### src/rtl/program_loader_pkg.sv
// Shared definitions for the boot-time program loader.
//   state_t : loader FSM state encoding
//   BYTE_W  : stream byte width
//   cnt_w() : bit width needed to hold a counter ranging over 0..n-1
package program_loader_pkg;

   localparam int BYTE_W = 8;

   typedef enum logic [2:0] {
      ST_COUNT = 3'd0,
      ST_LOAD  = 3'd1,
      ST_WRITE = 3'd2,
      ST_CSUM  = 3'd3,
      ST_HOLD  = 3'd4,
      ST_RUN   = 3'd5,
      ST_ERR   = 3'd6
   } state_t;

   function automatic int cnt_w(input int n);
      return (n <= 2) ? 1 : $clog2(n);
   endfunction

endpackage

### src/rtl/program_loader_word_assembler.sv
// Byte-to-word assembler for the program loader.
// The first byte shifted in ends up as the most significant byte of the word.
//   clk       : clock
//   reset     : synchronous active-high reset
//   clear     : synchronous clear (loader restart)
//   shift_en  : accept byte_in this cycle
//   byte_in   : stream byte
//   word      : assembled word (valid on the cycle after word_done)
//   word_done : combinational, high when the byte being accepted completes a word
module program_loader_word_assembler
   import program_loader_pkg::*;
#(
   parameter int DATA_W = 16
) (
   input  logic              clk,
   input  logic              reset,
   input  logic              clear,
   input  logic              shift_en,
   input  logic [BYTE_W-1:0] byte_in,
   output logic [DATA_W-1:0] word,
   output logic              word_done
);

   localparam int WB   = DATA_W / BYTE_W;
   localparam int BC_W = cnt_w(WB);

   logic [BC_W-1:0]   bcnt;
   logic [DATA_W-1:0] shifted;

   generate
      if (WB == 1) begin : g_single
         assign shifted = byte_in;
      end else begin : g_multi
         assign shifted = {word[DATA_W-BYTE_W-1:0], byte_in};
      end
   endgenerate

   assign word_done = shift_en && (bcnt == BC_W'(WB - 1));

   always_ff @(posedge clk) begin
      if (reset || clear) begin
         bcnt <= '0;
         word <= '0;
      end else if (shift_en) begin
         bcnt <= word_done ? '0 : bcnt + BC_W'(1);
         word <= shifted;
      end
   end

endmodule

### src/rtl/program_loader.sv
// Boot-time program loader: receives a program as a byte stream, writes the
// assembled words into instruction memory, verifies an XOR checksum and then
// sequences the CPU reset/run pair.
// Stream: word count N, N*WB payload bytes (MS byte first), XOR of payload.
//   clk        : clock
//   reset      : synchronous active-high reset
//   reload     : one-cycle pulse, stop the CPU and restart the load protocol
//   in_data    : stream byte
//   in_valid   : in_data valid
//   in_ready   : loader accepts a byte this cycle
//   mem_we     : instruction memory write strobe (one cycle per word)
//   mem_addr   : word address of the write
//   mem_wdata  : word data
//   cpu_reset  : registered reset to the CPU
//   cpu_run    : registered run enable to the CPU
//   load_err   : sticky checksum / oversize error
//
// state    | meaning
// ---------+-------------------------------------------------------
// ST_COUNT | waiting for the word-count byte
// ST_LOAD  | accepting payload bytes into the assembler
// ST_WRITE | one-cycle memory write of the assembled word
// ST_CSUM  | waiting for the checksum byte
// ST_HOLD  | checksum good, holding cpu_reset for RST_CYCLES cycles
// ST_RUN   | CPU running
// ST_ERR   | load failed, CPU held in reset until reset/reload
module program_loader
   import program_loader_pkg::*;
#(
   parameter int DATA_W     = 16,
   parameter int ADDR_W     = 8,
   parameter int RST_CYCLES = 4
) (
   input  logic              clk,
   input  logic              reset,
   input  logic              reload,
   input  logic [BYTE_W-1:0] in_data,
   input  logic              in_valid,
   output logic              in_ready,
   output logic              mem_we,
   output logic [ADDR_W-1:0] mem_addr,
   output logic [DATA_W-1:0] mem_wdata,
   output logic              cpu_reset,
   output logic              cpu_run,
   output logic              load_err
);

   // Index/count width must hold 2**ADDR_W (a full memory) and any count byte.
   localparam int IDX_W = (ADDR_W + 1 > BYTE_W) ? ADDR_W + 1 : BYTE_W;
   localparam int TMR_W = cnt_w(RST_CYCLES);

   state_t              state, state_nxt;
   logic [IDX_W-1:0]    n_words;
   logic [IDX_W-1:0]    idx;
   logic [IDX_W-1:0]    idx_inc;
   logic [BYTE_W-1:0]   csum;
   logic [TMR_W-1:0]    tmr;
   logic                xfer;
   logic                asm_shift;
   logic                word_done;
   logic [DATA_W-1:0]   word;

   assign in_ready  = (state == ST_COUNT) || (state == ST_LOAD) || (state == ST_CSUM);
   // A reload in the same cycle discards the byte.
   assign xfer      = in_valid && in_ready && !reload;
   assign asm_shift = xfer && (state == ST_LOAD);
   assign idx_inc   = idx + IDX_W'(1);

   assign mem_we    = (state == ST_WRITE);
   assign mem_addr  = idx[ADDR_W-1:0];
   assign mem_wdata = word;

   program_loader_word_assembler #(
      .DATA_W (DATA_W)
   ) u_asm (
      .clk       (clk),
      .reset     (reset),
      .clear     (reload),
      .shift_en  (asm_shift),
      .byte_in   (in_data),
      .word      (word),
      .word_done (word_done)
   );

   always_comb begin
      state_nxt = state;
      case (state)
         ST_COUNT: begin
            if (xfer) begin
               if (IDX_W'(in_data) > IDX_W'(1 << ADDR_W)) begin
                  state_nxt = ST_ERR;
               end else if (in_data == '0) begin
                  state_nxt = ST_CSUM;
               end else begin
                  state_nxt = ST_LOAD;
               end
            end
         end
         ST_LOAD: begin
            if (word_done) begin
               state_nxt = ST_WRITE;
            end
         end
         ST_WRITE: begin
            state_nxt = (idx_inc == n_words) ? ST_CSUM : ST_LOAD;
         end
         ST_CSUM: begin
            if (xfer) begin
               state_nxt = (in_data == csum) ? ST_HOLD : ST_ERR;
            end
         end
         ST_HOLD: begin
            if (tmr == '0) begin
               state_nxt = ST_RUN;
            end
         end
         ST_RUN:  state_nxt = ST_RUN;
         ST_ERR:  state_nxt = ST_ERR;
         default: state_nxt = ST_COUNT;
      endcase
      if (reload) begin
         state_nxt = ST_COUNT;
      end
   end

   always_ff @(posedge clk) begin
      if (reset) begin
         state     <= ST_COUNT;
         n_words   <= '0;
         idx       <= '0;
         csum      <= '0;
         tmr       <= '0;
         cpu_reset <= 1'b1;
         cpu_run   <= 1'b0;
         load_err  <= 1'b0;
      end else begin
         state     <= state_nxt;
         // Decoded from next state so the CPU controls come straight off flops.
         cpu_reset <= (state_nxt != ST_RUN);
         cpu_run   <= (state_nxt == ST_RUN);
         load_err  <= (state_nxt == ST_ERR);
         if (reload) begin
            n_words <= '0;
            idx     <= '0;
            csum    <= '0;
            tmr     <= '0;
         end else begin
            if ((state == ST_COUNT) && xfer) begin
               n_words <= IDX_W'(in_data);
            end
            if (asm_shift) begin
               csum <= csum ^ in_data;
            end
            if (state == ST_WRITE) begin
               idx <= idx_inc;
            end
            if ((state_nxt == ST_HOLD) && (state != ST_HOLD)) begin
               tmr <= TMR_W'(RST_CYCLES - 1);
            end else if ((state == ST_HOLD) && (tmr != '0)) begin
               tmr <= tmr - TMR_W'(1);
            end
         end
      end
   end

endmodule

### config.mk
export PLATFORM = asap7
export DESIGN_NAME = program_loader
export DESIGN_NICKNAME = d
export VERILOG_FILES = /design/src/rtl/program_loader_pkg.sv /design/src/rtl/program_loader_word_assembler.sv /design/src/rtl/program_loader.sv
export SDC_FILE = /design/constraint.sdc
export NUM_CORES = 1
export LEC_CHECK = 0
export BUFFER_PORTS_ARGS = -buffer_cell BUFx2_ASAP7_75t_R
export CAP_MARGIN = 20
export CORE_MARGIN = 1
export CORE_UTILIZATION = 25
export CORNER = TC
export DETAILED_ROUTE_END_ITERATION = 6
export GPL_TIMING_DRIVEN = 0
export PLACE_DENSITY = 0.48
export SYNTH_ARGS = -nofsm -noshare
export SYNTH_HDL_FRONTEND = slang
export SYNTH_SLANG_ARGS = --single-unit
### constraint.sdc
# times in ps, capacitances in fF
create_clock -name clk -period 385 [get_ports clk]
set_input_delay 38.5 -clock clk [delete_from_list [all_inputs] [get_ports clk]]
set_output_delay 38.5 -clock clk [all_outputs]
set_load 5 [all_outputs]
---- Word-level counts from Yosys, hierarchy flattened ----
Cells that the tools add are included.
W data, S select, Z words.
word-level totals
  ROM bits ................................ 0
  output and inout bits ................... 29
  register bits ........................... 50
  logic and storage cells ................. 56
  memories kept ........................... 0
  input port bits ......................... 12
  bits in latches ......................... 0
  bits in writable memories ............... 0
operators by class
  equal/unequal tests ..................... 13
  div/mod/pow operators ................... 0
  add/sub/neg operators ................... 3
  $lt $le $gt $ge ......................... 0
  multiplexer cells ....................... 12
  $mul .................................... 0
  bitwise operators ....................... 1
  shifts and indexed selects .............. 0
  reduce and logical (&&, ||, !) cells .... 17
operators with widths
  operator               count
  $pmux W3 S7            1
  $eq A3 B3 Y1 const B   6
  $mux W3                5
  $mux W2                5
  $add A9 B1 Y9 const B  1
  $eq A9 B8 Y1           1
  $eq A8 B8 Y1           1
  $logic_not A8 Y1       1
  $xor A8 B8 Y8          1
  $logic_and A1 B1 Y1    7
  $eq A3 B2 Y1 const B   2
  $ne A3 B3 Y1 const B   2
  $reduce_bool A2 Y1     2
  $eq A3 B1 Y1 const B   1
  $logic_not A3 Y1       1
  $logic_or A1 B1 Y1     3
  $logic_not A2 Y1       1
  $reduce_or A2 Y1       1
  $sub A2 B1 Y2 const B  1
  $add A1 B1 Y1 const B  1
  $logic_not A1 Y1       1
  $mux W1                1

---- Depth between registers and ports, before layout ----
Gate-level depths: netlist of the first run.
  depth in word-level cells ............... 13
  gate-level depth with buffers ........... 7
  mapped depth without buffers ............ 6

---- Cells and area by module ----
From an unflattened synthesis of the first run, not the netlist that was laid out.
second synthesis, totals
  cell total of the unflattened synthesis .. 314
  area total of the unflattened synthesis .. 39.687 sq um
modules (own cells, without submodules)
  module                         area each (sq um)  times used  sequential area each (sq um)  cells each
  program_loader                 28.810             1           9.623                         231
  program_loader_word_assembler  10.877             1           4.957                         83

---- Worst setup path after synthesis of the first run ----
OpenSTA, ideal clock, no wires.
  path kind ............................... flip-flop to flip-flop
  start ................................... register idx[1]
  end ..................................... register state[1]
  path buffers ............................ 0
  data arrival time ....................... 282.5 ps
  data required time ...................... 367.0 ps
  cell stages (with the launch flop) ...... 7
  path slack .............................. 84.5 ps
  period minus slack after synthesis ...... 300.5 ps
  library setup time ...................... 18.0 ps
  path through ............................ DFFHQNx1 OR3x2 OR4x2 XNOR2x1 AND4x1 AND5x1 OA21x2
between the ends
  longest elaborated chain between the ends .. 5
ends and longest elaborated chain
  item                    RTL line               RTL
  start, declared         program_loader.sv:54   logic [IDX_W-1:0] idx;
  start signal, assigned  program_loader.sv:155  idx <= idx_inc;
  $add A9 B1 Y9           program_loader.sv:67   assign idx_inc = idx + IDX_W'(1);
  $eq A9 B8 Y1            program_loader.sv:105  state_nxt = (idx_inc == n_words) ? ST_CSUM : ST_LOAD;
  $mux W2                 program_loader.sv:105
  $pmux W3 S7             program_loader.sv:87   case (state)
  $mux W3                 program_loader.sv:121  if (reload) begin
  end signal, assigned    program_loader.sv:137  state <= state_nxt;
  end, declared           program_loader.sv:52   state_t state, state_nxt;
No other way between the ends.
A chain may end at the register's enable or synchronous reset.

---- Worst setup path in the final report of the first run ----
  start ................................... register idx[1]
  end ..................................... register load_err
between the ends
  longest elaborated chain between the ends .. 6
ends and longest elaborated chain
  item                  RTL line               RTL
  $add A9 B1 Y9         program_loader.sv:67
  $eq A9 B8 Y1          program_loader.sv:105
  $mux W2               program_loader.sv:105
  $pmux W3 S7           program_loader.sv:87
  $mux W3               program_loader.sv:121
  $eq A3 B3 Y1          program_loader.sv:141  load_err <= (state_nxt == ST_ERR);
  end signal, assigned  program_loader.sv:141
  end, declared         program_loader.sv:45   output logic load_err
No other way between the ends.

==> results of run 1 <==
-- worst register-to-register path, stage by stage (launching register included) --
cell and delay [ps]:
DFFHQNx1 77, OR3x2 57, OR4x2 57, XNOR2x1 18, AND4x1 31, AND5x1 46
OA21x2 25
-- cell usage after synthesis (9+ instances only) --
cell type	instances
AND3x1	13
OR3x1	10
AND2x2	29
DFFHQNx1	50
BUFx2	17
XNOR2x2	18
XOR2x2	10
OA21x2	13
NOR2x1	9
INVx1	38
OA211x2	17
AO21x1	14
NAND2x1	18
-- registers in the layout, summed over array words and instances, names as in the netlist --
signal and flops:
u_asm.bcnt 1, idx 9, state 3, cpu_reset 1
csum 8, tmr 2, load_err 1, cpu_run 1
u_asm.word 16, n_words 8
-- per-layer routing --
metal	vias up	track usage [%]	wire length, um	part of all wire, %
M1	1056	-	-	-
M2	1342	9.90	315	43
M3	120	8.70	347	47
M4	39	0.956	31	4.2
M5	0	2.03	36	4.9
M6	0	0	0	0
M7	-	0	0	0
-- per-stage QoR --
step                      worst slack, ps  std cells  area (um^2)  utilization, %
after floorplan                      84.5        296         37.7               -
final                                61.2        434         44.5            30.0
after global placement               62.3        426         43.2            29.2
after CTS                            62.1        434         44.5            30.0
after global routing                 52.5        434         44.5            30.0
after detailed placement             62.8        426         43.2            29.2
-- cell families after synthesis --
family / Yosys count / share of synthesized area [%]
XOR/XNOR: 29 / 12.4
flip-flops: 50 / 38.7
AO/OA/AOI/OAI: 54 / 15.2
AND/OR/NAND/NOR: 102 / 24.7
buffers and inverters: 61 / 9.01
-- where the power goes --
part	internal (mW)	switching (mW)
Clock	0.0650	0.0514
Combinational	0.00962	0.0111
Sequential	0.154	0.000939
Total	0.229	0.0634
-- how the worst max path moves through the flow --
| stage | from | endpoint | slack, ps | cells past startpoint |
|---|---|---|---|---|
| after detailed placement | idx[1] | load_err | 63 | 6 |
| after global routing | idx[1] | load_err | 53 | 6 |
| final | idx[1] | load_err | 61 | 6 |
| after global placement | idx[1] | load_err | 62 | 6 |
| after CTS | idx[1] | load_err | 62 | 6 |
| after floorplan | idx[1] | state[1] | 85 | 6 |
-- layout make-up --
type	instances	area, um^2
flip-flops and latches	50	14.6
plain buffers	20	1.56
multi-input cells	185	19.7
fillers	705	104
well taps	90	2.62
repair buffers	40	2.92
clock buffers	8	1.27
inverters	41	1.84
==> flow_summary.ini, run 1 <==
[outcome]
status = completed

[timing]
rsz0062_at_grt = no
max_freq_ghz = 3.09
slew_headroom_pct = 79.4
fin_crit_sh_pct = 84.1
final.setup.tns_ps = 0
hold_violations = 0
period_needed_ps = 324
fin_skew_ps = 5.27
worst_pin_slew_ps = 66.1
setup_viol = 0
holdWs_ps = 13.5
maxSlewViolCount = 0

[min_path]
holdCritPathClass = input pin to flip-flop
worstHoldStart = in_data[2]
hold_path_depth = 2
hold_end = n_words[2]

[setup_path]
crit_fanout = 7
worst_path_max_delay_cell = DFFHQNx1
timing.rr.start = idx[1]
cpLargestDelayFamily = simple AND/OR/NAND/NOR gates
r2r-end = load_err
cp.buffers_inverters = 0
r2r_setup_slack_ps = 61
critical_path.max_stage_delay_ps = 77
crit_chain = OR3x2 > OR4x2 > XNOR2x1 > AND4x1 > AND5x1 > OA21x2
reg2reg_depth = 6
worstSetupPathType = flip-flop to flip-flop
cp-end-kind = flip-flop
required_ps = 433
arrival_ps = 371
start_kind = flip-flop

[clock_network]
ctsHoldBuffers = 0
cts_setup_buffers = 0
cts_tree = built
cts_buffers = 5
post_cts_resized = 0
insertion_delay_ps = 60
cts_max_path_buffers = 2
cts.reportedPaths.clkPinSlew_ps = 30
clockRootBuffer = BUFx4
clock-sinks = 50
htree_levels = 2

[place]
io_buffers = 40
dp.final_hpwl_um = 565
gp_congestion = 0.521

[power_and_ir_drop]
power.leakage_nw = 45.5
power_density_nw_per_um2 = 6570
peakVddDrop_mv = 1.75
total_power_mw = 0.292

[route]
drtPass1Iterations = 3
vias_per_cell = 5.89
drcViolationCount = 0
drt_iter0_markers = 48
wl_per_cell_um = 1.68
ant_nets = 0
wl_um = 731
dr_total_vias = 2557

[cells_and_area]
area_growth_syn_to_layout_pct = 18.1
layout_common_cells = 57 x BUFx2, 50 x DFFHQNx1, 38 x INVx1
layout_commonest_cell = BUFx2
layout.nets = 355
diodes = 0
drive_gt1_share_pct = 47.7

[die]
core-area_um2 = 148
die_y_um = 14.3
die_x_um = 14.3
num_io_pins = 41
dieArea_um2 = 204
rows = 45
start_util_pct = 25.4

[synth]
synth_fp_nets = 308
yosys_warnings = 1
ys_seq_area_share_pct = 38.7
yosys_register_bits = 50
yosysTopAreaCell = DFFHQNx1
syn_avg_cell_area_um2 = 0.127
synthFlopType = DFFHQNx1
synth_top_area_share_pct = 38.7
syn_area_um2 = 37.7
postSynth.asyncResetShare_pct = 0
yosys-top-cells-area = DFFHQNx1 39%, XNOR2x2 7.7%, AND2x2 6.7%, OA211x2 5.3%, INVx1 4.4%
syn-instance-count = 296
yosysUniqueCellTypes = 28

[global_routing]
grt_pass1_wl_um = 1170
first_global_vias = 2427
grt_max_degree = 16
grt_use_total_pct = 4.44
grt_overflow = 0

[run]
cap_violations = 0
(Power assumes the default switching activity.)
==> run 2, diff against run 1 <==
- ABC_AREA: unset -> 1
- clock period: 385 -> 310 ps (I/O delays scaled with it)
==> run 2 against run 1 <==
- clock skew is 1.8 ps lower
- wire length is 8.6% higher
- first-iteration DRC count is 60% higher
- highest routed layer unchanged
- critical path type unchanged
- final area rose by 11%
==> flow_summary.ini, run 2 <==
[route]
wl_per_cell_um = 1.62
dr_total_vias = 2768
m3_length_um = 371
drtPass1Iterations = 2
wl_um = 794
drt_iter0_markers = 77
wl_m2_um = 345
drcViolationCount = 0
ant_nets = 0
dr_wl_m4_um = 44
vias_per_cell = 5.66

[timing]
holdWs_ps = 3.70
max_freq_ghz = 3.40
layout_setup_ws_ps = 15.6
period_needed_ps = 294
fin_skew_ps = 3.47
slew_headroom_pct = 75.9
maxSlewViolCount = 0
rsz0062_at_grt = no
fin_crit_sh_pct = 95.0
hold_violations = 0
setup_viol = 0
final.setup.tns_ps = 0
worst_pin_slew_ps = 77.0

[global_routing]
first_global_vias = 2595
grt_pass1_wl_um = 1260
grt_use_total_pct = 4.66
grt_overflow = 0
grt_max_degree = 16

[synth]
yosysMostFrequentCell = OA21x2
yosys_register_bits = 50
synthFlopType = DFFHQNx1
ys_seq_area_share_pct = 35.5
syn_avg_cell_area_um2 = 0.123
yosysUniqueCellTypes = 26
yosys_warnings = 1
synthTopCellsByCount = 56 x OA21x2, 54 x INVx1, 50 x DFFHQNx1, 21 x AOI21x1, 20 x NAND2x1
syn-instance-count = 333
synth_fp_nets = 345
yosys-top-cells-area = DFFHQNx1 36%, OA21x2 14%, AOI21x1 6.0%, INVx1 5.8%, XOR2x2 5.5%
postSynth.asyncResetShare_pct = 0
synth_top_area_share_pct = 35.5
syn_area_um2 = 41.0
yosysTopAreaCell = DFFHQNx1

[place]
gp_congestion = 0.540
io_buffers = 40
preCtsSetupSlack_ps = -16.8
placed_cells = 467
dp.final_hpwl_um = 610

[die]
dieArea_um2 = 219
die_y_um = 14.8
die_x_um = 14.8
start_util_pct = 25.4
num_io_pins = 41
rows = 47
core-area_um2 = 162

[setup_path]
cp-end-kind = flip-flop
r2r-end = tmr[1]
worstSetupPathType = flip-flop to flip-flop
reg2reg_depth = 9
timing.rr.start = state[2]
crit_fanout = 9
cpLargestDelayFamily = simple AND/OR/NAND/NOR gates
arrival_ps = 342
crit_chain = INVx2 > OR3x1 > NOR2x2 > INVx3 > AND3x1 > NAND2x2 > NOR2x1 > OAI21x1 > AOI21x1
worst_path_max_delay_cell = DFFHQNx2
r2r_setup_slack_ps = 16
required_ps = 358
critical_path.max_stage_delay_ps = 78
start_kind = flip-flop
cp.buffers_inverters = 2

[clock_network]
clock-sinks = 50
cts_max_path_buffers = 2
cts_buffers = 5
cts.reportedPaths.clkPinSlew_ps = 28
clockRootBuffer = BUFx4
cts_tree = built
insertion_delay_ps = 59
htree_levels = 2

[power_and_ir_drop]
total_power_mw = 0.373
peakVddDrop_mv = 2.06
power.share.clock_pct = 38.7
p_switching_mw = 0.0838
power_frac_comb_pct = 9.6
p_seq_share_pct = 51.7
power_density_nw_per_um2 = 7570
netSwitchingFraction_pct = 22.5
power.leakage_nw = 49.4
p_int_mw = 0.289

[cells_and_area]
diodes = 0
top_regs = u_asm.word: 16 flops, idx: 9 flops
layout.nets = 406
drive_gt1_share_pct = 47.3
largest_reg_flops = 16
layout_common_cells = 62 x BUFx2, 56 x OA21x2, 51 x INVx1
instances_no_fill = 489
largest_register = u_asm.word
area_growth_syn_to_layout_pct = 20.2
layout_commonest_cell = BUFx2

[run]
cap_violations = 0

[outcome]
status = completed

[min_path]
hold_path_depth = 3
hold_end = tmr[0]
holdCritPathClass = input pin to flip-flop
worstHoldStart = reload
run 2: cell types whose count changed after synthesis, moves of 7 or more:
cell     delta
AND2x2     -24
AND3x1      -7
AOI21x1    +19
INVx1      +16
NOR2x1      +9
OA211x2    -13
OA21x2     +43
OR4x1       -7
XNOR2x2    -18
run 2: routing by layer:
metal | share of wire (%) | vias up | track usage, %
M1 | - | 1176 | -
M2 | 43 | 1491 | 10.6
M3 | 47 | 68 | 8.78
M4 | 5.5 | 33 | 1.49
M5 | 4.2 | 0 | 1.95
M6 | 0 | 0 | 0
M7 | 0 | - | 0
run 2: power by group through the flow:
stage / Combinational (mW) / Clock [mW] / Sequential, mW
2_1_floorplan: 0.0259 / 0 / 0.201
3_3_place_gp: 0.0341 / 0 / 0.201
3_5_place_dp: 0.0342 / 0 / 0.201
4_1_cts: 0.0361 / 0.149 / 0.193
5_1_grt: 0.0379 / 0.155 / 0.193
6_report: 0.0357 / 0.144 / 0.193
run 2: how the worst max path moves through the flow:
| stage | startpoint | end | slack, ps | depth (start not counted) |
|---|---|---|---|---|
| 6_report | state[2] | tmr[1] | 16 | 9 |
| 5_1_grt | state[2] | tmr[1] | 0.9 | 9 |
| 4_1_cts | state[2] | tmr[0] | 2 | 9 |
| 3_5_place_dp | idx[1] | tmr[0] | -17 | 11 |
| 3_3_place_gp | idx[1] | tmr[0] | -18 | 11 |
| 2_1_floorplan | idx[1] | tmr[0] | 12 | 11 |
run 2: through the flow:
step	instance area, um^2	util, %
floorplan	41.0	-
global placement	46.7	28.9
detailed placement	46.7	28.9
CTS	48.8	30.2
global route	49.3	30.5
finish	49.3	30.5
run 2: worst register-to-register path, stage by stage, from the launching register on:
cell and delay [ps]:
DFFHQNx2 78, INVx2 25, OR3x1 30, NOR2x2 25
INVx3 25, AND3x1 35, NAND2x2 16, NOR2x1 16
OAI21x1 17, AOI21x1 14
run 2: logic make-up after synthesis:
group	synth area share, %
buf+inv	11.5
compound gates	28.6
simple gates	18.9
flops	35.5
xor+xnor	5.47
run 2: layout make-up:
type,instances,area [um^2]
Fill cell,776,112
Multi-Input combinational cell,200,21.8
Sequential cell,50,14.6
Timing Repair Buffer,54,4.04
Inverter,62,2.90
Tap cell,94,2.74
Buffer,21,1.94
Clock buffer,8,1.27
run 2: repair_timing:
item,4_1_cts,5_1_grt
pin swaps,1,1
setup endpoints to repair,5,4
hold buffers,7,0
setup buffers,2,5
gates cloned,0,0
gates resized for setup,8,2
endpoints found under the hold margin,7,0
==> run 3, diff against run 2 <==
--- a/config.mk
+++ b/config.mk
@@ -6,5 +6,4 @@
 export NUM_CORES = 1
 export LEC_CHECK = 0
-export ABC_AREA = 1
 export BUFFER_PORTS_ARGS = -buffer_cell BUFx2_ASAP7_75t_R
 export CAP_MARGIN = 20
==> constraint.sdc (replaced) <==
# times in ps, capacitances in fF
create_clock -name clk -period 310 [get_ports clk]
set_input_delay 0 -clock clk [delete_from_list [all_inputs] [get_ports clk]]
set_output_delay 0 -clock clk [all_outputs]
set_load 5 [all_outputs]
==> run 3 against run 2 <==
- final area is 5.4% lower
- count of clock-buffer cells in the layout stayed put
- cell count is 5.5% lower
- clock skew is 0.48 ps higher
- total power is 1.2% lower
- wire length is 4.2% lower
- sequential power hardly changed
- sequential share of layout area is 1.6 points higher
- via count is 3.4% lower
- largest power group unchanged
- highest routed layer unchanged
==> flow_summary.ini, run 3 (synthesis results as in run 1) <==
[cells_and_area]
layout.nets = 383
seqCellArea_um2 = 14.6
largest_reg_flops = 16
diodes = 0
largest_register = u_asm.word
layout_common_cells = 79 x BUFx2, 49 x DFFHQNx1, 38 x INVx1
area_growth_syn_to_layout_pct = 23.7
multi_input_area_um2 = 19.7
nFillCells = 722
drive_gt1_share_pct = 51.9
fin_area_um2 = 46.7
top_regs = u_asm.word: 16 flops, idx: 9 flops
layout_commonest_cell = BUFx2

[timing]
maxSlewViolCount = 0
max_freq_ghz = 3.36
final.setup.tns_ps = 0
setup_viol = 0
period_needed_ps = 298
hold_violations = 0
slew_headroom_pct = 79.4
rsz0062_at_grt = no
worst_pin_slew_ps = 66.0
fin_crit_sh_pct = 96.1
fin_skew_ps = 3.94
holdWs_ps = 2.81

[min_path]
worstHoldStart = reset
holdCritPathClass = input pin to flip-flop

[power_and_ir_drop]
total_power_mw = 0.369
power_density_nw_per_um2 = 7900
power.leakage_nw = 48.3
peakVddDrop_mv = 2.19

[route]
dr_total_vias = 2675
drt_iter0_markers = 37
drtPass1Iterations = 5
ant_nets = 0
wl_um = 761
vias_per_cell = 5.79
wl_per_cell_um = 1.65
drcViolationCount = 0

[clock_network]
cts_buffers = 5
cts.reportedPaths.clkPinSlew_ps = 30
clockRootBuffer = BUFx4
insertion_delay_ps = 59
cts_tree = built
clock-sinks = 50
cts_max_path_buffers = 2
htree_levels = 2

[setup_path]
start_kind = flip-flop
timing.rr.start = idx[1]
arrival_ps = 346
required_ps = 358
worstSetupPathType = flip-flop to flip-flop
crit_fanout = 5
cp-end-kind = flip-flop
critPathLaunch = idx[1]

[die]
rows = 45
dieArea_um2 = 204
num_io_pins = 41
core-area_um2 = 148
start_util_pct = 25.4
die_y_um = 14.3
die_x_um = 14.3

[global_routing]
grt_max_degree = 16
grt_use_total_pct = 4.61
grt_overflow = 0
grt_pass1_wl_um = 1220
first_global_vias = 2539

[place]
io_buffers = 40
gp_congestion = 0.521
dpl_cell_area_um2 = 43.2
dp.final_hpwl_um = 565

[run]
cap_violations = 0

[outcome]
status = completed
run 3: final cells by class:
type                    count  share of cell area (%)
plain buffers              20                    3.34
clock buffers               8                    2.72
inverters                  41                    3.94
multi-input cells         185                    42.3
flip-flops and latches     50                    31.3
well taps                  90                    5.63
repair buffers             68                    10.8
run 3: worst paths after layout:
| kind | depth (start not counted) | slack [ps] | endpoint |
|---|---|---|---|
| worst min register to register | 2 | 69 | idx[8] |
| worst max-delay path | 6 | 12 | load_err |
| worst max register to register | 6 | 12 | load_err |
| worst min-delay path | 5 | 3 | state[2] |
run 3: layer usage:
layer	share of wire [%]	wire length (um)	GRT usage, %	vias to the layer above
M1	-	-	-	1111
M3	48	363	9.00	101
M5	4.6	35	1.99	0
M6	0	0	0	0
M4	4.5	34	0.994	37
M2	43	328	10.4	1426
M7	0	0	0	-
run 3: metrics by stage:
step | std cells | util (%) | setup WS, ps
floorplan | 296 | - | 9.50
global placement | 426 | 29.2 | -12.7
detailed placement | 426 | 29.2 | -12.2
CTS | 459 | 31.3 | 6.14
global route | 462 | 31.5 | 3.30
finish | 462 | 31.5 | 12.2
run 3: timing repair:
| action | in CTS | in global routing |
|---|---|---|
| setup buffers | 3 | 3 |
| resized for setup | 1 | 0 |
| endpoints found under the setup margin | 2 | 2 |
| hold endpoints to repair | 23 | 0 |
| pin swaps | 0 | 1 |
| hold buffers | 22 | 0 |
run 3: power breakdown:
group          internal (mW)  total (mW)  switching [mW]  leakage (nW)
clock                 0.0807       0.146          0.0648          1.76
combinational         0.0154      0.0304          0.0149          35.5
sequential             0.192       0.193         0.00116          11.0
total                  0.288       0.369          0.0809          48.3
run 3: worst max-delay path: stages (launching register included):
cell and delay (ps):
DFFHQNx2 66, OR3x2 44, OR4x2 55, XNOR2x1 17, AND4x1 31, AND5x1 46, OA21x2 25
